File: config.mk
export PLATFORM = asap7
export DESIGN_NAME = morse_round_ctrl
export DESIGN_NICKNAME = d
export VERILOG_FILES = /design/src/rtl/morse_round_ctrl_pkg.sv /design/src/rtl/morse_round_ctrl_round_result_upd.sv /design/src/rtl/morse_round_ctrl.sv
export SDC_FILE = /design/constraint.sdc
export NUM_CORES = 1
export LEC_CHECK = 0
export BUFFER_PORTS_ARGS = -buffer_cell BUFx2_ASAP7_75t_R
export CAP_MARGIN = 20
export CORE_ASPECT_RATIO = 0.8
export CORE_MARGIN = 1
export CORE_UTILIZATION = 49
export CORNER = TC
export DETAILED_ROUTE_END_ITERATION = 10
export PLACE_DENSITY = 0.86
export SKIP_LAST_GASP = 1
export SLEW_MARGIN = 20
export SYNTH_ARGS = -nofsm -noshare
export SYNTH_HDL_FRONTEND = slang
export SYNTH_SLANG_ARGS = --single-unit
File: constraint.sdc
# times in ps, capacitances in fF
create_clock -name clk -period 255 [get_ports clk]
set_input_delay 51 -clock clk [delete_from_list [all_inputs] [get_ports clk]]
set_output_delay 51 -clock clk [all_outputs]
set_load 2 [all_outputs]
File: src/rtl/morse_round_ctrl_pkg.sv
// Shared types and defaults for the Morse training game round controller.
package morse_round_ctrl_pkg;

  localparam int ADDR_W          = 5;
  localparam int NUM_LETTERS_DEF = 26;
  localparam int LIVES_INIT_DEF  = 3;

  typedef enum logic [2:0] {
    ST_IDLE     = 3'd0,
    ST_LOAD     = 3'd1,
    ST_WAIT     = 3'd2,
    ST_RESULT   = 3'd3,
    ST_GAMEOVER = 3'd4
  } state_e;

endpackage

File: src/rtl/morse_round_ctrl_round_result_upd.sv
// Next score (saturating), next lives and next letter index (wrapping)
// for one resolved round.
module round_result_upd
  import morse_round_ctrl_pkg::*;
#(
  parameter int NUM_LETTERS = NUM_LETTERS_DEF,
  parameter int SCORE_W     = 7
) (
  input  logic               hit_i,
  input  logic [SCORE_W-1:0] score_i,
  input  logic [1:0]         lives_i,
  input  logic [ADDR_W-1:0]  addr_i,
  output logic [SCORE_W-1:0] score_o,
  output logic [1:0]         lives_o,
  output logic [ADDR_W-1:0]  addr_o
);

  localparam logic [ADDR_W-1:0] LAST = ADDR_W'(NUM_LETTERS - 1);

  always_comb begin
    score_o = score_i;
    lives_o = lives_i;
    if (hit_i) begin
      if (score_i != '1) score_o = score_i + 1'b1;
    end else begin
      if (lives_i != 2'd0) lives_o = lives_i - 2'd1;
    end
    addr_o = (addr_i == LAST) ? '0 : addr_i + 1'b1;
  end

endmodule

File: src/rtl/morse_round_ctrl.sv
// Round sequencer for the Morse game: letter select, score, lives and
// round timer control.
module morse_round_ctrl
  import morse_round_ctrl_pkg::*;
#(
  parameter int NUM_LETTERS = NUM_LETTERS_DEF,
  parameter int LIVES_INIT  = LIVES_INIT_DEF,
  parameter int SCORE_W     = 7
) (
  input  logic               clk,
  input  logic               rst,
  input  logic               start,
  input  logic               timer_timeout,
  input  logic               answer_valid,
  input  logic               answer_correct,
  output logic               timer_enable,
  output logic               timer_clear,
  output logic [ADDR_W-1:0]  rom_addr,
  output logic [SCORE_W-1:0] score,
  output logic [1:0]         lives,
  output logic               round_active,
  output logic               game_over
);

  state_e               state_q, state_d;
  logic [SCORE_W-1:0]   score_q, score_d, score_n;
  logic [1:0]           lives_q, lives_d, lives_n;
  logic [ADDR_W-1:0]    addr_q, addr_d, addr_n;
  logic                 hit;

  // Answer wins over a coincident timeout.
  assign hit = answer_valid & answer_correct;

  round_result_upd #(
    .NUM_LETTERS(NUM_LETTERS),
    .SCORE_W    (SCORE_W)
  ) u_upd (
    .hit_i  (hit),
    .score_i(score_q),
    .lives_i(lives_q),
    .addr_i (addr_q),
    .score_o(score_n),
    .lives_o(lives_n),
    .addr_o (addr_n)
  );

  always_comb begin
    state_d = state_q;
    score_d = score_q;
    lives_d = lives_q;
    addr_d  = addr_q;
    unique case (state_q)
      ST_IDLE, ST_GAMEOVER: begin
        if (start) begin
          state_d = ST_LOAD;
          score_d = '0;
          lives_d = 2'(LIVES_INIT);
          addr_d  = '0;
        end
      end
      ST_LOAD: state_d = ST_WAIT;
      ST_WAIT: begin
        if (answer_valid || timer_timeout) begin
          state_d = ST_RESULT;
          score_d = score_n;
          lives_d = lives_n;
          addr_d  = addr_n;
        end
      end
      ST_RESULT:
        state_d = (lives_q == 2'd0) ? ST_GAMEOVER : ST_LOAD;
      default: state_d = ST_IDLE;
    endcase
  end

  always_ff @(posedge clk or negedge rst) begin
    if (!rst) begin
      state_q <= ST_IDLE;
      score_q <= '0;
      lives_q <= '0;
      addr_q  <= '0;
    end else begin
      state_q <= state_d;
      score_q <= score_d;
      lives_q <= lives_d;
      addr_q  <= addr_d;
    end
  end

  assign timer_clear  = (state_q == ST_LOAD);
  assign timer_enable = (state_q == ST_WAIT);
  assign round_active = (state_q == ST_WAIT);
  assign game_over    = (state_q == ST_GAMEOVER);
  assign rom_addr     = addr_q;
  assign score        = score_q;
  assign lives        = lives_q;

endmodule
==> results of run 1 <==
==> metrics by stage <==
step / total power, mW / std cells / area [µm²] / worst slack, ps
after global placement: 0.330 / 194 / 18.8 / 12.5
after floorplan: 0.268 / 129 / 15.3 / 3.10
final: 0.431 / 207 / 20.7 / -0.587
after CTS: 0.405 / 203 / 19.9 / -2.14
after global routing: 0.445 / 207 / 20.7 / -5.32
after detailed placement: 0.335 / 194 / 18.8 / 5.28
==> final timing paths <==
check	start	to	slack, ps	cells after the start
min in group clk	start	state_q[2]$_DFFE_PN0P_	32	3
max in group asynchronous	rst	score[4]$_DFFE_PN0P_	223	1
worst min-delay path	rst	rom_addr[1]$_DFFE_PN0P_	8	1
worst min register to register	score[6]$_DFFE_PN0P_	score[6]$_DFFE_PN0P_	67	1
worst max-delay path	state_q[2]$_DFFE_PN0P_	timer_clear	-0.6	4
worst max register to register	state_q[1]$_DFFE_PN0P_	score[1]$_DFFE_PN0P_	6	6
==> cell type report <==
cell class | instances | area [µm²]
Inverter | 18 | 0.831
Clock buffer | 4 | 0.292
Tie cell | 17 | 0.744
Fill cell | 130 | 7.06
Sequential cell | 17 | 6.44
Tap cell | 34 | 0.991
Timing Repair Buffer | 44 | 4.04
Multi-Input combinational cell | 73 | 7.36
==> kinds of logic after synthesis <==
logic type	count (synthesis)
flops	17
simple gates	42
other cells	1
buf+inv	22
compound gates	31
==> state kept, by name, indices dropped and copies added, names as in the netlist <==
name	count
score	7
rom_addr	5
state_q	3
lives	2
==> what timing repair did <==
item,4_1_cts,5_1_grt
setup endpoints to repair,3,7
setup buffers,5,4
endpoints found under the hold margin,0,0
resized for setup,9,15
pin swaps,0,8
==> cells in the mapped netlist <==
cell,number
OR5x1,1
AND5x1,1
AND4x1,2
BUFx2,4
OR4x2,1
OA21x2,4
AND3x1,5
OA211x2,1
AOI21x1,3
AND2x2,5
AO221x2,1
OR4x1,4
OR2x2,3
TIEHIx1,1
OR3x1,8
NOR3x1,1
NAND2x1,6
NOR2x1,5
AO21x1,16
AO32x1,2
INVx1,18
OAI21x1,4
DFFASRHQNx1,17
==> where the power goes <==
part,switching (mW),total (mW),internal [mW]
sequential,0.0161,0.105,0.0886
clock,0.0249,0.0409,0.0160
combinational,0.138,0.285,0.147
==> critical path, cell delays in order (launching register included) <==
cell	delay (ps)
DFFASRHQNx1	68
BUFx6f	24
BUFx6f	16
AND3x1	28
BUFx3	22
==> per-layer routing <==
metal  GRT usage  up-vias
M3         0.160      124
M4        0.0374       19
M5        0.0200        0
M6             0        0
M1             -      490
M7             0        -
M2         0.165      714
==> results.yml, run 1 <==
detailed_routing:
  post-route-drc-count: 0
  viasPerCell: 6.51
  wire_per_inst_um: 1.70
  wl_m4_um: 50
  wl_um: 351
  dr_wl_m3_um: 173
  vias: 1347
  antenna_left: 0
  dr.pass1.iters: 2
  dr.max_layer_used: "M5"
  wl_m2_um: 115
  drt_iter0_drc: 56
floorplanning:
  fp.dieH_um: 6.89
  ios: 24
  placementRows: 17
  core_area_um2: 27.8
  die_w_um: 8.11
  initial_core_util: 0.527
  dieArea_um2: 55.8
cts:
  clockBufferDepth: 2
  ctsHoldBuffers: 0
  clock_latency_ps: 46
  cts-buffers-inserted: 3
  htree_levels: 1
  cts_tree: "done"
  cts_sinks: 17
  cts-root-buf: "BUFx2"
  clk_pin_slew_ps: 31
outcome:
  violations: "setup timing"
  status: "finished, violations left"
timing:
  slew_headroom: 0.754
  hold_viol: 0
  skew_ps: 4.35
  slew_viol_final: 0
  worst_slack_ps: -0.587
  fmax_mhz: 3910
  period_share: 1.00
  setup_viol: 1
  rsz0062_at_grt: "true"
  worst_pin_slew_ps: 78.7
  setup_tns_ps: -0.587
  holdWs_ps: 7.79
  min_period_ps: 256
placement:
  portBuffers: 23
  dp_hpwl_um: 255
  gp_congestion: 0.502
synthesis:
  synth-xor-area-share: 0
  synth_comb_area_leader: "simple AND/OR/NAND/NOR gates"
  synth_compound_area_frac: 0.214
  syn_inst: 113
  ys_ff_latch: 17
  seq_area_frac_synth: 0.441
  synth.distinct_cells: 23
  yosys_warnings: 1
  yosysTopAreaCell: "DFFASRHQNx1"
  syn_area_um2: 14.6
  syn_avg_cell_area_um2: 0.129
  synth_top_area_frac: 0.441
  synthTopCellsByArea: "DFFASRHQNx1 44%, AO21x1 9.6%, INVx1 5.4%"
  synth-simple-area-share: 0.268
  synth_fa_ha_area_frac: 0
min_path:
  hold_path_class: "input port to asynchronous set/reset pin"
power_and_ir_drop:
  p_leak_nw: 17.3
  power.density_nw_per_um2: 20800
  vdd_ir_drop_max_v: 0.00468
layout:
  final_core_util: 0.746
  layout_commonest_cell: "BUFx2"
  nets: 180
  layout_common_cells: "23 x BUFx2, 17 x DFFASRHQNx1, 17 x TIEHIx1, 17 x BUFx3, 16 x AO21x1"
  drive_above_1_share: 0.405
  area_delta_synth_final_pct: 41.6
  diodes: 0
grt:
  grt_pass1_wl_um: 563
  grtUsageTotal: 0.0784
  overflow: 0
  grt_max_degree: 18
  grt_pass1_vias: 1238
setup_path:
  crit_path_start_kind: "flop"
  cp.arrival_ps: 205
  crit_path_end_kind: "primary output"
  required_ps: 204
  critical_path_class: "flop to primary output"
  path_max_fanout: 3
job:
  drv_cap: 0
No activity file was read; power rests on OpenSTA's default activity.
==> run 2: changes to the inputs <==
--- a/config.mk
+++ b/config.mk
@@ -9,10 +9,11 @@
 export CAP_MARGIN = 20
 export CORE_ASPECT_RATIO = 0.8
 export CORE_MARGIN = 1
-export CORE_UTILIZATION = 49
+export CORE_UTILIZATION = 58
 export CORNER = TC
+export CTS_BUF_LIST = BUFx16f_ASAP7_75t_R
 export DETAILED_ROUTE_END_ITERATION = 10
-export PLACE_DENSITY = 0.86
+export PLACE_DENSITY = 0.94
 export SKIP_LAST_GASP = 1
 export SLEW_MARGIN = 20
 export SYNTH_ARGS = -nofsm -noshare
==> constraint.sdc (replaced) <==
# times in ps, capacitances in fF
create_clock -name clk -period 320 [get_ports clk]
set_input_delay 64 -clock clk [delete_from_list [all_inputs] [get_ports clk]]
set_output_delay 64 -clock clk [all_outputs]
set_load 2 [all_outputs]
==> results.yml, run 2 (synthesis gave the netlist of run 1 again) <==
detailed_routing:
  wl_um: 327
  dr_wl_m3_um: 162
  antenna_left: 0
  viasPerCell: 6.85
  wire_per_inst_um: 1.77
  vias: 1268
  drt_iter0_drc: 30
  wl_m2_um: 108
  post-route-drc-count: 0
  dr.pass1.iters: 2
  wl_m4_um: 44
floorplanning:
  placementRows: 16
  die_w_um: 7.61
  ios: 24
  fp.dieH_um: 6.49
  core_area_um2: 24.0
  initial_core_util: 0.609
  dieArea_um2: 49.4
timing:
  slew_headroom: 0.723
  period_share: 0.901
  min_period_ps: 288
  setup_tns_ps: 0
  setup_viol: 0
  slew_viol_final: 0
  skew_ps: 1.25
  worst_slack_ps: 31.7
  worst_pin_slew_ps: 88.7
  hold_viol: 0
  fmax_mhz: 3470
  rsz0062_at_grt: "false"
cts:
  clock_latency_ps: 36
  cts_resized: 0
  clk_pin_slew_ps: 9
  cts-root-buf: "BUFx16f"
  clockBufferDepth: 2
  cts_sinks: 17
  cts_setup_buffers: 0
  cts-buffers-inserted: 3
  htree_levels: 1
  cts_tree: "done"
  ctsHoldBuffers: 0
layout:
  diodes: 0
  largest_reg_flops: 7
  nets: 160
  drive_above_1_share: 0.275
  layout_commonest_cell: "BUFx2"
  layout_common_cells: "23 x BUFx2, 19 x INVx1, 17 x DFFASRHQNx1, 17 x TIEHIx1, 16 x AO21x1"
  area_delta_synth_final_pct: 28.1
power_and_ir_drop:
  p_leak_nw: 13.7
  vdd_ir_drop_max_v: 0.00868
  power.density_nw_per_um2: 18100
setup_path:
  path_delay_family: "flip-flops"
  path_buf_inv: 2
  cp_slowest_cell: "DFFASRHQNx1"
  crit_path_end_kind: "primary output"
  required_ps: 256
  slowest_delay_ps: 75
  path_max_fanout: 7
  worstPathCellList: "INVx1 > AND3x1 > BUFx2"
  critical_path_class: "flop to primary output"
  cp.arrival_ps: 224
  crit_path_start_kind: "flop"
grt:
  grt_max_degree: 18
  grt_pass1_vias: 1111
  grtUsageTotal: 0.0845
  overflow: 0
  grt_pass1_wl_um: 533
placement:
  gp_congestion: 0.528
  dp_hpwl_um: 226
  place_ws_ps: 55.7
  portBuffers: 23
job:
  drv_cap: 0
outcome:
  status: "finished clean"
min_path:
  hold_path_class: "input port to asynchronous set/reset pin"
[run 2: worst paths after layout]
path                                        start  slack [ps]                      end  cells past startpoint
max                        state_q[1]$_DFFE_PN0P_          32             round_active                      3
min                                           rst          37  rom_addr[3]$_DFFE_PN0P_                      1
max reg2reg                state_q[1]$_DFFE_PN0P_          44     score[3]$_DFFE_PN0P_                      6
min reg2reg                  score[6]$_DFFE_PN0P_          65     score[6]$_DFFE_PN0P_                      1
max in group asynchronous                     rst         264     score[0]$_DFFE_PN0P_                      1
min in group clk                            start          61   state_q[2]$_DFFE_PN0P_                      3
[run 2: area by class of cell]
type                       count  area, µm²
clock buffer                   3      0.962
clock inverter                 1     0.0437
fill                         119       5.29
inverter                      18      0.787
multi-input combinational     73       7.06
sequential                    17       6.44
tap                           32      0.933
tie                           17      0.744
timing repair buffer          24       1.76
[run 2: worst register-to-register path, delay by kind of cell (launching register included)]
kind | cells | stage delay [ps]
flip-flops | 1 | 75
AO/OA/AOI/OAI | 2 | 46
buffers and inverters | 2 | 68
AND/OR/NAND/NOR | 2 | 69
[run 2: layer usage]
| layer | vias to the layer above | GRT usage | part of all wire |
|---|---|---|---|
| M3 | 125 | 0.176 | 0.50 |
| M6 | 0 | 0 | 0 |
| M7 | - | 0 | 0 |
| M5 | 0 | 0.0268 | 0.034 |
| M2 | 676 | 0.180 | 0.33 |
| M1 | 450 | - | - |
| M4 | 17 | 0.0316 | 0.13 |
[run 2: metrics by stage]
step | cells | util | hold WS [ps] | total power, mW | cell area, µm²
2_1_floorplan | 129 | - | 42.8 | 0.214 | 15.3
3_3_place_gp | 181 | 0.738 | 61.1 | 0.243 | 17.7
3_5_place_dp | 181 | 0.738 | 63.8 | 0.246 | 17.7
4_1_cts | 185 | 0.780 | 38.2 | 0.338 | 18.7
5_1_grt | 185 | 0.780 | 37.8 | 0.350 | 18.7
6_report | 185 | 0.780 | 36.6 | 0.339 | 18.7
[run 2: where the power goes]
| group | switching (mW) | internal [mW] |
|---|---|---|
| combinational | 0.0855 | 0.0686 |
| clock | 0.0259 | 0.0654 |
| sequential | 0.0223 | 0.0716 |
| total | 0.134 | 0.206 |
==> run 3: changes to the inputs <==
--- a/config.mk
+++ b/config.mk
@@ -5,11 +5,12 @@
 export SDC_FILE = /design/constraint.sdc
 export NUM_CORES = 1
 export LEC_CHECK = 0
+export ABC_AREA = 1
 export BUFFER_PORTS_ARGS = -buffer_cell BUFx2_ASAP7_75t_R
 export CAP_MARGIN = 20
 export CORE_ASPECT_RATIO = 0.8
 export CORE_MARGIN = 1
-export CORE_UTILIZATION = 58
+export CORE_UTILIZATION = 60
 export CORNER = TC
 export CTS_BUF_LIST = BUFx16f_ASAP7_75t_R
 export DETAILED_ROUTE_END_ITERATION = 10
==> results.yml, run 3 <==
detailed_routing:
  drt_iter0_drc: 26
  post-route-drc-count: 0
  vias: 1427
  antenna_left: 0
  viasPerCell: 6.34
  wire_per_inst_um: 1.65
  wl_um: 371
  dr.pass1.iters: 2
placement:
  portBuffers: 23
  placed_area_um2: 22.7
  dp.cells: 221
  gp_congestion: 0.486
  dp_hpwl_um: 281
floorplanning:
  die_w_um: 8.39
  placementRows: 18
  initial_core_util: 0.638
  ios: 24
  fp.dieH_um: 7.11
  dieArea_um2: 59.7
  core_area_um2: 30.7
power_and_ir_drop:
  p_leak_nw: 17.5
  vdd_ir_drop_max_v: 0.00640
  power.density_nw_per_um2: 17700
grt:
  grt_pass1_wl_um: 634
  grtUsageTotal: 0.0848
  grt_pass1_vias: 1352
  grt_max_degree: 18
  overflow: 0
synthesis:
  ys_ff_latch: 17
  synthTopCellsByArea: "DFFASRHQNx1 33%, OAI21x1 11%, NAND3x1 9.0%"
  yosys_warnings: 1
  async_flop_share: 1.00
  seq_area_frac_synth: 0.329
  yosysMostFrequentCell: "INVx1"
  syn_area_um2: 19.6
  synth_top_area_frac: 0.329
  syn_inst: 146
  synth_common_cells: "19 x INVx1, 18 x OAI21x1, 17 x DFFASRHQNx1, 17 x NOR2x1, 14 x NAND2x1"
  ys.flop_type: "DFFASRHQNx1"
  synth.distinct_cells: 26
  syn_avg_cell_area_um2: 0.134
  yosysTopAreaCell: "DFFASRHQNx1"
setup_path:
  path_buf_inv: 0
  cp.arrival_ps: 300
  path_max_fanout: 13
  cp_slowest_cell: "DFFASRHQNx1"
  crit_path_end_kind: "flop"
  crit_path_start_kind: "flop"
  critical_path_class: "flop to flop"
  path_common_cell: "NAND3x1"
  path_delay_family: "simple AND/OR/NAND/NOR gates"
  required_ps: 337
  worstPathCellList: "NAND3x1 > OAI21x1 > NOR2x2 > NAND3x1 > NAND2x2"
  slowest_delay_ps: 91
cts:
  cts-root-buf: "BUFx16f"
  cts_setup_buffers: 0
  clockBufferDepth: 2
  clock_latency_ps: 36
  clk_pin_slew_ps: 10
  cts_resized: 0
  htree_levels: 1
  cts_sinks: 17
  cts_tree: "done"
  ctsHoldBuffers: 0
  cts-buffers-inserted: 3
timing:
  hold_viol: 0
  rsz0062_at_grt: "false"
  holdWs_ps: 37.1
  slew_headroom: 0.718
  setup_tns_ps: 0
  worst_pin_slew_ps: 90.1
  fmax_mhz: 3520
  slew_viol_final: 0
  period_share: 0.887
  min_period_ps: 284
  skew_ps: 1.64
  setup_viol: 0
layout:
  largest_reg_flops: 7
  nFillCells: 146
  layout.cells.non_filler: 225
  stdcell_area_um2: 23.8
  layout_commonest_cell: "BUFx2"
  diodes: 0
  layout_common_cells: "23 x BUFx2, 20 x INVx1, 18 x OAI21x1"
  nets: 196
  area_delta_synth_final_pct: 21.2
  drive_above_1_share: 0.296
outcome:
  status: "finished clean"
job:
  drv_cap: 0
min_path:
  hold_path_class: "input port to asynchronous set/reset pin"
[run 3: cell count changes after synthesis, moves of 3 or more]
cell	before	now
OR4x1	4	0
OAI21x1	4	18
AO21x1	16	3
NAND2x2	0	6
AOI21x1	3	8
NAND3x1	0	11
NAND2x1	6	14
NOR2x1	5	17
BUFx2	4	1
OR3x1	8	2
INVx2	0	4
[run 3: logic make-up (layout without fill, tap and decap cells)]
kind of cell    after synthesis  after routing  share of synthesized area
simple gates                 65             65                      0.379
compound gates               33             33                      0.190
other cells                   1             17                    0.00223
flops                        17             17                      0.329
buf+inv                      30             57                     0.0990
[run 3: through the flow]
stage | worst slack, ps | power, mW | util
after floorplan | 41.5 | 0.303 | -
after global placement | 43.7 | 0.321 | 0.741
after detailed placement | 36.3 | 0.327 | 0.741
after CTS | 36.5 | 0.421 | 0.774
after global routing | 25.5 | 0.433 | 0.774
final | 36.3 | 0.419 | 0.774
[run 3: path summary, 6_finish.rpt]
kind	from	endpoint	slack [ps]	depth (start not counted)
max	state_q[1]$_DFFE_PN0P_	score[1]$_DFFE_PN0P_	36	5
min	rst	score[6]$_DFFE_PN0P_	37	1
max reg2reg	state_q[1]$_DFFE_PN0P_	score[1]$_DFFE_PN0P_	36	5
min reg2reg	rom_addr[0]$_DFFE_PN0P_	rom_addr[0]$_DFFE_PN0P_	68	1
max in group asynchronous	rst	rom_addr[0]$_DFFE_PN0P_	264	1
min in group clk	rom_addr[0]$_DFFE_PN0P_	rom_addr[0]$_DFFE_PN0P_	68	1
[run 3: power by group]
group / switching, mW / total (mW) / internal, mW
Combinational: 0.159 / 0.239 / 0.0804
Sequential: 0.0198 / 0.0891 / 0.0693
Clock: 0.0256 / 0.0910 / 0.0654
[run 3: final cells by class]
cell class | instances | area [µm²] | share of cell area
multi-input cells | 98 | 11.2 | 0.470
flip-flops and latches | 17 | 6.44 | 0.271
repair buffers | 27 | 2.03 | 0.0853
inverters | 26 | 1.31 | 0.0552
well taps | 36 | 1.05 | 0.0442
clock buffers | 3 | 0.962 | 0.0405
tie cells | 17 | 0.744 | 0.0313
clock inverters | 1 | 0.0437 | 0.00184
[run 3: routing by layer]
metal	share of wire	GRT usage	wire length [µm]	vias up
M2	0.32	0.180	119	784
M5	0.035	0.0274	13	0
M3	0.53	0.180	198	96
M1	-	-	-	527
M6	0	0	0	0
M4	0.11	0.0250	40	20
M7	0	0	0	-
[run 3: worst reg2reg max path, delay by kind of cell (launching register included)]
family             cells  stage delay (ps)
and+or+nand+nor        4              138
DFF                    1               91
AOI/OAI and AO/OA      1               36
